$ cat src/rtl/fifo_pkg.sv
// rtl/fifo_pkg.sv - shared FIFO constants and read-stage occupancy type
package fifo_pkg;

  localparam int DATA_WIDTH = 8;
  localparam int DEPTH      = 16;

  typedef enum logic [1:0] {
    S_EMPTY = 2'd0,
    S_ONE   = 2'd1,
    S_TWO   = 2'd2
  } rd_occ_t;

endpackage

$ cat src/rtl/fifo_rd_stage_if.sv
// rtl/fifo_rd_stage_if.sv - FIFO read port plus downstream valid/ready stream
interface fifo_rd_stage_if
  import fifo_pkg::*;
#(
  parameter int DW = DATA_WIDTH
);

  logic [DW-1:0] fifo_data_out;
  logic          fifo_empty;
  logic          read;
  logic [DW-1:0] out_data;
  logic          out_valid;
  logic          out_ready;

  modport master (
    input  fifo_data_out, fifo_empty, out_ready,
    output read, out_data, out_valid
  );

  modport slave (
    output fifo_data_out, fifo_empty, out_ready,
    input  read, out_data, out_valid
  );

endinterface

$ cat src/rtl/rd_skid_buf.sv
// rtl/rd_skid_buf.sv - two-entry skid buffer holding head/tail and occupancy
module rd_skid_buf
  import fifo_pkg::*;
#(
  parameter int DATA_WIDTH = fifo_pkg::DATA_WIDTH
) (
  input  logic                  clock,
  input  logic                  reset,
  input  logic                  i_flush,
  input  logic                  i_push,
  input  logic                  i_pop,
  input  logic [DATA_WIDTH-1:0] i_data,
  output logic [DATA_WIDTH-1:0] o_head,
  output rd_occ_t               o_state
);

  rd_occ_t               r_state;
  logic [DATA_WIDTH-1:0] r_head;
  logic [DATA_WIDTH-1:0] r_tail;

  always_ff @(posedge clock or posedge reset) begin
    if (reset) begin
      r_state <= S_EMPTY;
      r_head  <= '0;
      r_tail  <= '0;
    end else if (i_flush) begin
      r_state <= S_EMPTY;
    end else begin
      case (r_state)
        S_EMPTY: begin
          if (i_push) begin
            r_head  <= i_data;
            r_state <= S_ONE;
          end
        end
        S_ONE: begin
          if (i_push && !i_pop) begin
            r_tail  <= i_data;
            r_state <= S_TWO;
          end else if (i_pop && !i_push) begin
            r_state <= S_EMPTY;
          end else if (i_push && i_pop) begin
            r_head  <= i_data;
          end
        end
        S_TWO: begin
          // push is gated off upstream while full, so only a pop can move us
          if (i_pop) begin
            r_head  <= r_tail;
            r_state <= S_ONE;
          end
        end
        default: r_state <= S_EMPTY;
      endcase
    end
  end

  assign o_head  = r_head;
  assign o_state = r_state;

endmodule

$ cat src/rtl/fifo_rd_stage.sv
// rtl/fifo_rd_stage.sv - FIFO drain stage: read strobe, flush gating, delivered-word count
module fifo_rd_stage
  import fifo_pkg::*;
#(
  parameter int DATA_WIDTH  = fifo_pkg::DATA_WIDTH,
  parameter int COUNT_WIDTH = 16
) (
  input  logic                   clock,
  input  logic                   reset,
  fifo_rd_stage_if.master        bus,
  input  logic                   flush,
  output logic [COUNT_WIDTH-1:0] word_count,
  output logic                   busy
);

  rd_occ_t               w_state;
  logic [DATA_WIDTH-1:0] w_head;
  logic                  w_push;
  logic                  w_pop;
  logic [COUNT_WIDTH-1:0] r_word_count;

  // read depends only on local state so out_ready never reaches the FIFO strobe
  assign w_push   = !reset && !bus.fifo_empty && !flush && (w_state != S_TWO);
  assign w_pop    = bus.out_valid && bus.out_ready;
  assign bus.read = w_push;

  rd_skid_buf #(
    .DATA_WIDTH (DATA_WIDTH)
  ) u_skid (
    .clock   (clock),
    .reset   (reset),
    .i_flush (flush),
    .i_push  (w_push),
    .i_pop   (w_pop),
    .i_data  (bus.fifo_data_out),
    .o_head  (w_head),
    .o_state (w_state)
  );

  assign bus.out_data  = w_head;
  assign bus.out_valid = (w_state != S_EMPTY);
  assign busy          = bus.out_valid;

  always_ff @(posedge clock or posedge reset) begin
    if (reset) begin
      r_word_count <= '0;
    end else if (w_pop && !flush) begin
      r_word_count <= r_word_count + COUNT_WIDTH'(1);
    end
  end

  assign word_count = r_word_count;

endmodule

$ cat src/flat_wrapper.sv
// flat-port wrapper written by rule: the top's interface ports become plain ports
module fifo_rd_stage_flat import fifo_pkg::*;
#(
  parameter int DATA_WIDTH  = fifo_pkg::DATA_WIDTH,
  parameter int COUNT_WIDTH = 16
)
  (clock, reset, flush, word_count, busy, bus_fifo_data_out, bus_fifo_empty, bus_out_ready, bus_read, bus_out_data, bus_out_valid);
  fifo_rd_stage_if #(.DW(8)) bus_i ();
  input  logic clock;
  input  logic reset;
  input  logic flush;
  output logic [COUNT_WIDTH-1:0] word_count;
  output logic busy;
  input wire logic [$bits(bus_i.fifo_data_out)-1:0] bus_fifo_data_out;
  input wire logic [$bits(bus_i.fifo_empty)-1:0] bus_fifo_empty;
  input wire logic [$bits(bus_i.out_ready)-1:0] bus_out_ready;
  output wire logic [$bits(bus_i.read)-1:0] bus_read;
  output wire logic [$bits(bus_i.out_data)-1:0] bus_out_data;
  output wire logic [$bits(bus_i.out_valid)-1:0] bus_out_valid;
  assign bus_i.fifo_data_out = bus_fifo_data_out;
  assign bus_i.fifo_empty = bus_fifo_empty;
  assign bus_i.out_ready = bus_out_ready;
  assign bus_read = bus_i.read;
  assign bus_out_data = bus_i.out_data;
  assign bus_out_valid = bus_i.out_valid;
  fifo_rd_stage #(.DATA_WIDTH(DATA_WIDTH), .COUNT_WIDTH(COUNT_WIDTH)) u_core (.clock(clock), .reset(reset), .bus(bus_i), .flush(flush), .word_count(word_count), .busy(busy));
endmodule
$ cat config.mk
export PLATFORM = ihp-sg13g2
export DESIGN_NAME = fifo_rd_stage_flat
export DESIGN_NICKNAME = d
export VERILOG_FILES = /design/src/rtl/fifo_pkg.sv /design/src/rtl/fifo_rd_stage_if.sv /design/src/rtl/rd_skid_buf.sv /design/src/rtl/fifo_rd_stage.sv /design/src/flat_wrapper.sv
export SDC_FILE = /design/constraint.sdc
export NUM_CORES = 1
export LEC_CHECK = 0
export ABC_CLOCK_PERIOD_IN_PS = 1100
export BUFFER_PORTS_ARGS = -buffer_cell sg13g2_buf_2
export CAP_MARGIN = 20
export CORE_AREA = 18 18 98 101
export CTS_CLUSTER_DIAMETER = 50
export DETAILED_ROUTE_END_ITERATION = 6
export DIE_AREA = 0 0 116 119
export PLACE_DENSITY = 0.77
export SETUP_SLACK_MARGIN = 0.3
export SLEW_MARGIN = 20
export SYNTH_ARGS = -nofsm -noshare
export SYNTH_HDL_FRONTEND = slang
export SYNTH_SLANG_ARGS = --single-unit
$ cat constraint.sdc
create_clock -name clock -period 1.1 [get_ports clock]
set_clock_uncertainty 0.1 [all_clocks]
set_input_delay 0.11 -clock clock [delete_from_list [all_inputs] [get_ports clock]]
set_output_delay 0.11 -clock clock [all_outputs]
set_load 0.01 [all_outputs]
==> results of run 1 <==
==> critical path: stages, from the launching register on <==
cell      delay, ps
dfrbpq_2        190
and4_1          170
and4_1          170
buf_2           100
nand4_1         120
xnor2_1         130
==> final timing paths <==
check / startpoint / to / slack, ps / cells after the start
worst min register to register: u_core.word_count[3] / u_core.word_count[3] / 180 / 1
min in group clock: flush / u_core.u_skid.o_state[1] / 60 / 3
worst min-delay path: reset / u_core.u_skid.o_state[1] / 40 / 2
max in group asynchronous: reset / u_core.word_count[6] / 490 / 4
worst max register to register: u_core.word_count[0] / u_core.word_count[9] / -7 / 5
worst max-delay path: u_core.word_count[0] / u_core.word_count[9] / -7 / 5
==> power by group <==
group	internal (mW)	switching (mW)
Clock	0.326	0.294
Combinational	0.393	0.219
Sequential	1.92	0.0700
==> Yosys cell counts <==
master    count  area [um2]
dfrbpq_1     34        1670
mux2_1       25         454
xnor2_1      14         203
nand3_1       6        54.4
nand2_1       5        36.3
and2_1        4        36.3
nand4_1       4        43.5
nor2b_1       4        36.3
a21oi_1       3        27.2
buf_1         3        21.8
nand2b_1      3        27.2
and3_1        2        25.4
and4_1        2        29.0
nor2_1        2        14.5
or2_1         2        18.1
xor2_1        2        29.0
a21oi_2       1        14.5
buf_8         1        23.6
inv_1         1        5.44
nor3_2        1        16.3
nor4_1        1        10.9
o21ai_1       1        9.07
==> metrics by stage <==
step	total power [mW]	setup TNS, ps	instance area (um2)
floorplan	2.17	0	2820
global placement	2.36	0	3310
detailed placement	2.38	-24.1	3310
CTS	3.11	-9.95	3900
global route	3.34	-539	4060
finish	3.22	-13.2	4060
==> layer usage <==
layer	share of wire	GRT usage	wire length (um)	up-vias
Metal5	0	0	0	-
Metal2	0.60	0.160	3440	551
Metal3	0.39	0.0757	2190	14
Metal4	0.010	0.00105	58	0
Metal1	-	-	-	649
==> kinds of logic (layout without fill, tap and decap cells) <==
group | count (synthesis) | in the layout
xor+xnor | 16 | 16
simple gates | 36 | 36
flops | 34 | 34
compound gates | 5 | 5
mux | 25 | 25
buf+inv | 5 | 107
==> what timing repair did <==
item                                    4_1_cts  5_1_grt
hold buffers                                  8        1
endpoints found under the setup margin       40       44
pin swaps                                    10        7
hold endpoints to repair                      8        1
resized for setup                            24       18
gates cloned                                  0        0
setup buffers                                19        5
==> flip-flops by register name, indices dropped and copies added (netlist names) <==
name and cells:
u_core.word_count 16, u_core.u_skid.o_head 8, u_core.u_skid.r_tail 8, u_core.u_skid.o_state 2
==> area by class of cell <==
cell class                 instances  share of cell area
clock inverter                     6             0.00805
inverter                           1             0.00179
sequential                        34               0.415
timing repair buffer              90               0.263
multi-input combinational         82               0.279
clock buffer                      10              0.0340
==> flow_metrics.py, run 1 <==
metrics = {
    "routing": {
        "drc": 0,
        "wl_per_cell_um": 25.5,
        "dr.pass1.iters": 4,
        "postRouteWirelength_um": 5690,
        "drt_iter0_drc": 63,
        "vias": 1214,
        "ant_nets": 0,
        "vias_per_cell": 5.44,
    },
    "setup_path": {
        "crit_path_end_kind": "register",
        "worst-path-max-fanout": 3,
        "crit_path_start_kind": "register",
        "crit_arrival_ps": 1100,
        "cp.required_ps": 1090,
        "crit_type": "reg2reg",
    },
    "yosys": {
        "synth.avg_cell_area_um2": 23.2,
        "syn_area_mm2": 0.00280,
        "synth_cell_type_count": 22,
        "seq_area_frac_synth": 0.595,
        "synth_comb_area_leader": "multiplexers",
        "synth_xor_area_frac": 0.0829,
        "syn_inst": 121,
        "synth.area.mux_share": 0.162,
        "ys_warn_count": 1,
        "synth_compound_area_frac": 0.0181,
        "synthSimpleGateAreaFrac": 0.124,
        "synthesis.nets": 134,
        "ys_seq_elements": 34,
    },
    "placement": {
        "port_buffers": 39,
        "hpwl_um": 3980,
        "dpl_worst_slack_ps": -24.1,
        "dp.cells": 174,
        "gp_congestion": 0.514,
    },
    "sta": {
        "fin_hold_ws_ps": 35.4,
        "slew-limit-headroom": 0.908,
        "post-route-min-period_ps": 1110,
        "tightest_slew_ps": 230,
        "fin_ws_ps": -6.85,
        "finalSetupViolations": 2,
        "hold_viol_final": 0,
        "max_freq_mhz": 903,
        "fanout_violations": 0,
        "slew_violations": 0,
        "fin_crit_sh": 1.01,
        "rsz0062_at_grt": "true",
    },
    "final_layout": {
        "fillerInstances": 283,
        "fin_cells": 223,
        "seq_area_mm2": 0.00168,
        "diodes": 0,
        "final_util": 0.641,
        "final_cell_mix": "buf_2 (44), mux2_1 (25), dfrbpq_1 (25)",
        "nets": 231,
        "synthToLayoutAreaGrowth_pct": 44.8,
        "multi_input_area_mm2": 0.00113,
        "mostFrequentLayoutCell": "buf_2",
        "drive_above_1_share": 0.413,
    },
    "floorplanning": {
        "initial_core_util": 0.443,
        "ios": 40,
        "fp.dieH_um": 119,
        "rows": 21,
        "nWellTaps": 0,
        "die_area_mm2": 0.0138,
        "die_w_um": 116,
        "core_mm2": 0.00633,
    },
    "clocking": {
        "cts_tree": "built",
        "cts_buffers": 9,
        "clock_path_buffers": 2,
        "root_buffer": "buf_4",
        "path_clk_slew_ps": 40,
        "worstSkewPairLatency_ps": 220,
        "clock_sinks": 34,
        "ctsHtreeMaxLevel": 3,
    },
    "global_routing": {
        "grt_pass1_wl_um": 8490,
        "track_usage": 0.0560,
        "antenna_found_initial": 0,
        "grt_pass1_vias": 1266,
        "grt_remaining_overflow": 0,
        "grt_max_degree": 9,
    },
    "hold_path": {
        "hp-class": "in2async",
    },
    "power": {
        "power_density_mw_per_mm2": 795,
        "p_leak_nw": 182,
        "ir_drop_mv": 6.65,
    },
    "run": {
        "max_cap_violations": 0,
    },
    "outcome": {
        "status": "finished, violations left",
        "violations": "negative setup slack",
    },
}
(Power assumes the default switching activity.)
==> inputs of run 2 (changes only) <==
Settings changed: ABC_CLOCK_PERIOD_IN_PS 1100 to 1000.
Clock period 1.1 ns to 1 ns, I/O delays scaled along.
==> flow_metrics.py, run 2 (synthesized netlist as in run 1, its figures left out) <==
metrics = {
    "final_layout": {
        "mostFrequentLayoutCell": "buf_1",
        "drive_above_1_share": 0.410,
        "nets": 247,
        "largest_reg_flops": 16,
        "diodes": 0,
        "synthToLayoutAreaGrowth_pct": 54.1,
        "final_cell_mix": "buf_1 (38), buf_2 (35), mux2_1 (25), buf_8 (25)",
        "fin_cells": 239,
    },
    "sta": {
        "rsz0062_at_grt": "true",
        "finalSetupViolations": 30,
        "hold_viol_final": 0,
        "tightest_slew_ps": 206,
        "slew-limit-headroom": 0.918,
        "fin_crit_sh": 1.15,
        "fin_ws_ps": -145,
        "max_freq_mhz": 873,
        "post-route-min-period_ps": 1150,
        "slew_violations": 0,
        "fanout_violations": 0,
        "fin_hold_ws_ps": 49.6,
    },
    "routing": {
        "vias": 1295,
        "drc": 0,
        "ant_nets": 0,
        "drt_iter0_drc": 51,
        "dr.pass1.iters": 4,
        "postRouteWirelength_um": 6160,
        "vias_per_cell": 5.42,
        "wl_per_cell_um": 25.8,
    },
    "setup_path": {
        "worstReg2RegStart": "u_core.word_count[0]",
        "crit_path_start_kind": "register",
        "crit_arrival_ps": 1150,
        "reg2reg_to": "u_core.word_count[6]",
        "crit_path_end_kind": "register",
        "worst-path-max-fanout": 5,
        "cp_slowest_stage_delay_ps": 190,
        "reg2reg_depth": 7,
        "cp.required_ps": 1000,
        "worst-r2r-setup-slack_ps": -150,
        "crit_type": "reg2reg",
        "cp_num_buf_inv": 3,
        "cp_slowest_cell": "dfrbpq_2",
        "critPathTopFamily": "simple AND/OR/NAND/NOR gates",
        "critical_path.cell_chain": "and4_1 > and4_1 > buf_8 > buf_1 > buf_8 > nand2_2 > xnor2_1",
    },
    "hold_path": {
        "hp-class": "in2reg",
        "hp-start": "flush",
        "holdPathEnd": "u_core.u_skid.o_state[0]",
        "holdPathStages": 3,
    },
    "power": {
        "power_density_mw_per_mm2": 820,
        "ir_drop_mv": 4.50,
        "finalPower_mw": 3.54,
        "p_leak_nw": 173,
    },
    "floorplanning": {
        "rows": 21,
        "initial_core_util": 0.443,
        "nWellTaps": 0,
        "die_area_mm2": 0.0138,
        "core_mm2": 0.00633,
        "fp.dieH_um": 119,
        "ios": 40,
        "die_w_um": 116,
    },
    "clocking": {
        "root_buffer": "buf_4",
        "ctsHtreeMaxLevel": 3,
        "cts_tree": "built",
        "clock_path_buffers": 2,
        "worstSkewPairLatency_ps": 220,
        "path_clk_slew_ps": 40,
        "cts_buffers": 9,
        "clock_sinks": 34,
    },
    "outcome": {
        "violations": "negative setup slack",
        "status": "finished, violations left",
    },
    "global_routing": {
        "grt_pass1_vias": 1324,
        "track_usage": 0.0601,
        "grt_pass1_wl_um": 8990,
        "antenna_found_initial": 0,
        "grt_max_degree": 9,
        "grt_remaining_overflow": 0,
    },
    "placement": {
        "dpl_worst_slack_ps": -109,
        "dp.cells": 186,
        "port_buffers": 39,
        "hpwl_um": 4040,
        "gp_congestion": 0.513,
    },
    "run": {
        "max_cap_violations": 0,
    },
}
## run 2: metal layers
| metal | track usage | wire length (um) | up-vias | share of wire |
|---|---|---|---|---|
| Metal4 | 0 | 44 | 0 | 0.0071 |
| Metal2 | 0.181 | 3970 | 606 | 0.64 |
| Metal3 | 0.0755 | 2140 | 12 | 0.35 |
| Metal1 | - | - | 677 | - |
| Metal5 | 0 | 0 | - | 0 |
## run 2: how the worst max path moves through the flow
stage               cells past startpoint  slack [ps]                    end            startpoint
finish                                  7        -150   u_core.word_count[6]  u_core.word_count[0]
global route                            7        -200   u_core.word_count[6]  u_core.word_count[0]
CTS                                     5        -100  u_core.word_count[14]  u_core.word_count[3]
detailed placement                      5        -110  u_core.word_count[14]  u_core.word_count[3]
global placement                        5         -30  u_core.word_count[14]  u_core.word_count[3]
floorplan                               5         -50  u_core.word_count[14]  u_core.word_count[1]
## run 2: timing repair
action / CTS / global route
setup buffers: 17 / 12
endpoints found under the setup margin: 61 / 61
hold endpoints to repair: 7 / 1
gates resized for setup: 34 / 22
pin swaps: 9 / 8
hold buffers: 7 / 1
## run 2: area by class of cell
| cell class | count | area (um2) |
|---|---|---|
| clock buffer | 10 | 138 |
| timing repair buffer | 106 | 1320 |
| inverter | 1 | 7.26 |
| multi-input combinational | 82 | 1120 |
| clock inverter | 6 | 32.7 |
| fill | 264 | 2010 |
| sequential | 34 | 1700 |
## run 2: through the flow
| stage | util | instance area [um2] | TNS, ps |
|---|---|---|---|
| 2_1_floorplan | - | 2820 | -452 |
| 3_5_place_dp | 0.538 | 3400 | -924 |
| 4_1_cts | 0.638 | 4040 | -1120 |
| 6_report | 0.683 | 4320 | -2240 |
| 5_1_grt | 0.683 | 4320 | -4190 |
| 3_3_place_gp | 0.538 | 3400 | -95.5 |
## run 2: power breakdown
part	switching (mW)	internal, mW
sequential	0.0698	2.12
combinational	0.242	0.411
clock	0.342	0.359
## run 2: worst reg2reg max path, stage delays in order, from the launching register on
cell and delay, ps:
dfrbpq_2 190, and4_1 170, and4_1 170, buf_8 90, buf_1 90, buf_8 80
nand2_2 50, xnor2_1 90
==> inputs of run 3 (changes only) <==
Settings changed: RECOVER_POWER set to 25.
==> flow_metrics.py, run 3 (synthesized netlist as in run 1, its figures left out) <==
metrics = {
    "floorplanning": {
        "ios": 40,
        "rows": 21,
        "nWellTaps": 0,
        "die_w_um": 116,
        "fp.dieH_um": 119,
        "die_area_mm2": 0.0138,
        "initial_core_util": 0.443,
        "core_mm2": 0.00633,
    },
    "final_layout": {
        "fin_cells": 239,
        "mostFrequentLayoutCell": "buf_1",
        "diodes": 0,
        "synthToLayoutAreaGrowth_pct": 54.0,
        "largest_reg_flops": 16,
        "nets": 247,
        "drive_above_1_share": 0.397,
        "final_cell_mix": "buf_1 (40), buf_2 (33), mux2_1 (25), buf_8 (25)",
    },
    "setup_path": {
        "crit_path_end_kind": "register",
        "worst-path-max-fanout": 5,
        "cp.required_ps": 1000,
        "crit_type": "reg2reg",
        "crit_path_start_kind": "register",
        "crit_arrival_ps": 1150,
    },
    "global_routing": {
        "grt_pass1_vias": 1324,
        "grt_remaining_overflow": 0,
        "antenna_found_initial": 0,
        "grt_max_degree": 9,
        "track_usage": 0.0601,
        "grt_pass1_wl_um": 8990,
    },
    "routing": {
        "drt_iter0_drc": 54,
        "vias_per_cell": 5.45,
        "wl_per_cell_um": 25.7,
        "drc": 0,
        "dr.pass1.iters": 4,
        "dr_wl_metal3_um": 2140,
        "route.metal4.wl_um": 44,
        "routed.top_layer": "Metal4",
        "drt-metal2-wl_um": 3960,
        "ant_nets": 0,
        "postRouteWirelength_um": 6150,
        "vias": 1302,
    },
    "clocking": {
        "clock_sinks": 34,
        "ctsHtreeMaxLevel": 3,
        "clock_path_buffers": 2,
        "root_buffer": "buf_4",
        "cts_buffers": 9,
        "path_clk_slew_ps": 40,
        "cts_tree": "built",
        "worstSkewPairLatency_ps": 220,
    },
    "placement": {
        "dp.cells": 186,
        "hpwl_um": 4040,
        "gp_congestion": 0.513,
        "port_buffers": 39,
    },
    "sta": {
        "tightest_slew_ps": 231,
        "rsz0062_at_grt": "true",
        "post-route-min-period_ps": 1150,
        "finalSetupTns_ps": -2250,
        "fin_ws_ps": -145,
        "slew-limit-headroom": 0.908,
        "fanout_violations": 0,
        "hold_viol_final": 0,
        "slew_violations": 0,
        "max_freq_mhz": 873,
        "finalSetupViolations": 30,
        "fin_crit_sh": 1.15,
    },
    "power": {
        "p_leak_nw": 173,
        "finalPower_mw": 3.54,
        "power_density_mw_per_mm2": 821,
        "ir_drop_mv": 4.50,
    },
    "hold_path": {
        "hp-class": "in2reg",
    },
    "outcome": {
        "violations": "negative setup slack",
        "status": "finished, violations left",
    },
    "run": {
        "max_cap_violations": 0,
    },
}
-- run 3: timing repair --
action / CTS / global route
pin swaps: 9 / 8
hold endpoints to repair: 7 / 1
setup endpoints to repair: 61 / 61
resized for setup: 34 / 22
hold buffers: 7 / 1
setup buffers: 17 / 12
-- run 3: metal layers --
| layer | up-vias | GRT usage |
|---|---|---|
| Metal2 | 613 | 0.181 |
| Metal3 | 12 | 0.0755 |
| Metal5 | - | 0 |
| Metal1 | 677 | - |
| Metal4 | 0 | 0 |
-- run 3: layout make-up --
cell class              count  area (um2)
inverters                   1        5.44
multi-input cells          82        1120
fillers                   265        2010
clock inverters             6        32.7
repair buffers            106        1320
clock buffers              10         138
flip-flops and latches     34        1700
-- run 3: power by group --
part           internal (mW)  switching (mW)
Combinational          0.410           0.242
Sequential              2.12          0.0698
Clock                  0.359           0.342
-- run 3: stage by stage --
| step | worst slack (ps) | area, um2 | hold WS, ps | utilization |
|---|---|---|---|---|
| after floorplan | -53.6 | 2820 | 52.7 | - |
| after global placement | -32.9 | 3400 | 170 | 0.538 |
| after detailed placement | -109 | 3400 | 178 | 0.538 |
| after CTS | -98.9 | 4040 | 5.22 | 0.638 |
| after global routing | -201 | 4310 | 39.9 | 0.682 |
| final | -145 | 4310 | 47.2 | 0.682 |
-- run 3: worst max-delay path, stage by stage (launching register included) --
cell,delay (ps)
dfrbpq_2,190
and4_1,170
and4_1,170
buf_8,90
buf_1,90
buf_8,80
nand2_2,50
xnor2_1,90
-- run 3: final timing paths --
check / from / endpoint / slack, ps / depth (start not counted)
min in group asynchronous: reset / u_core.u_skid.o_state[1] / 190 / 2
max in group asynchronous: reset / u_core.word_count[6] / 310 / 3
worst min register to register: u_core.word_count[12] / u_core.word_count[12] / 210 / 1
worst max-delay path: u_core.word_count[0] / u_core.word_count[6] / -150 / 7
worst max register to register: u_core.word_count[0] / u_core.word_count[6] / -150 / 7
worst min-delay path: flush / u_core.u_skid.o_state[0] / 50 / 3
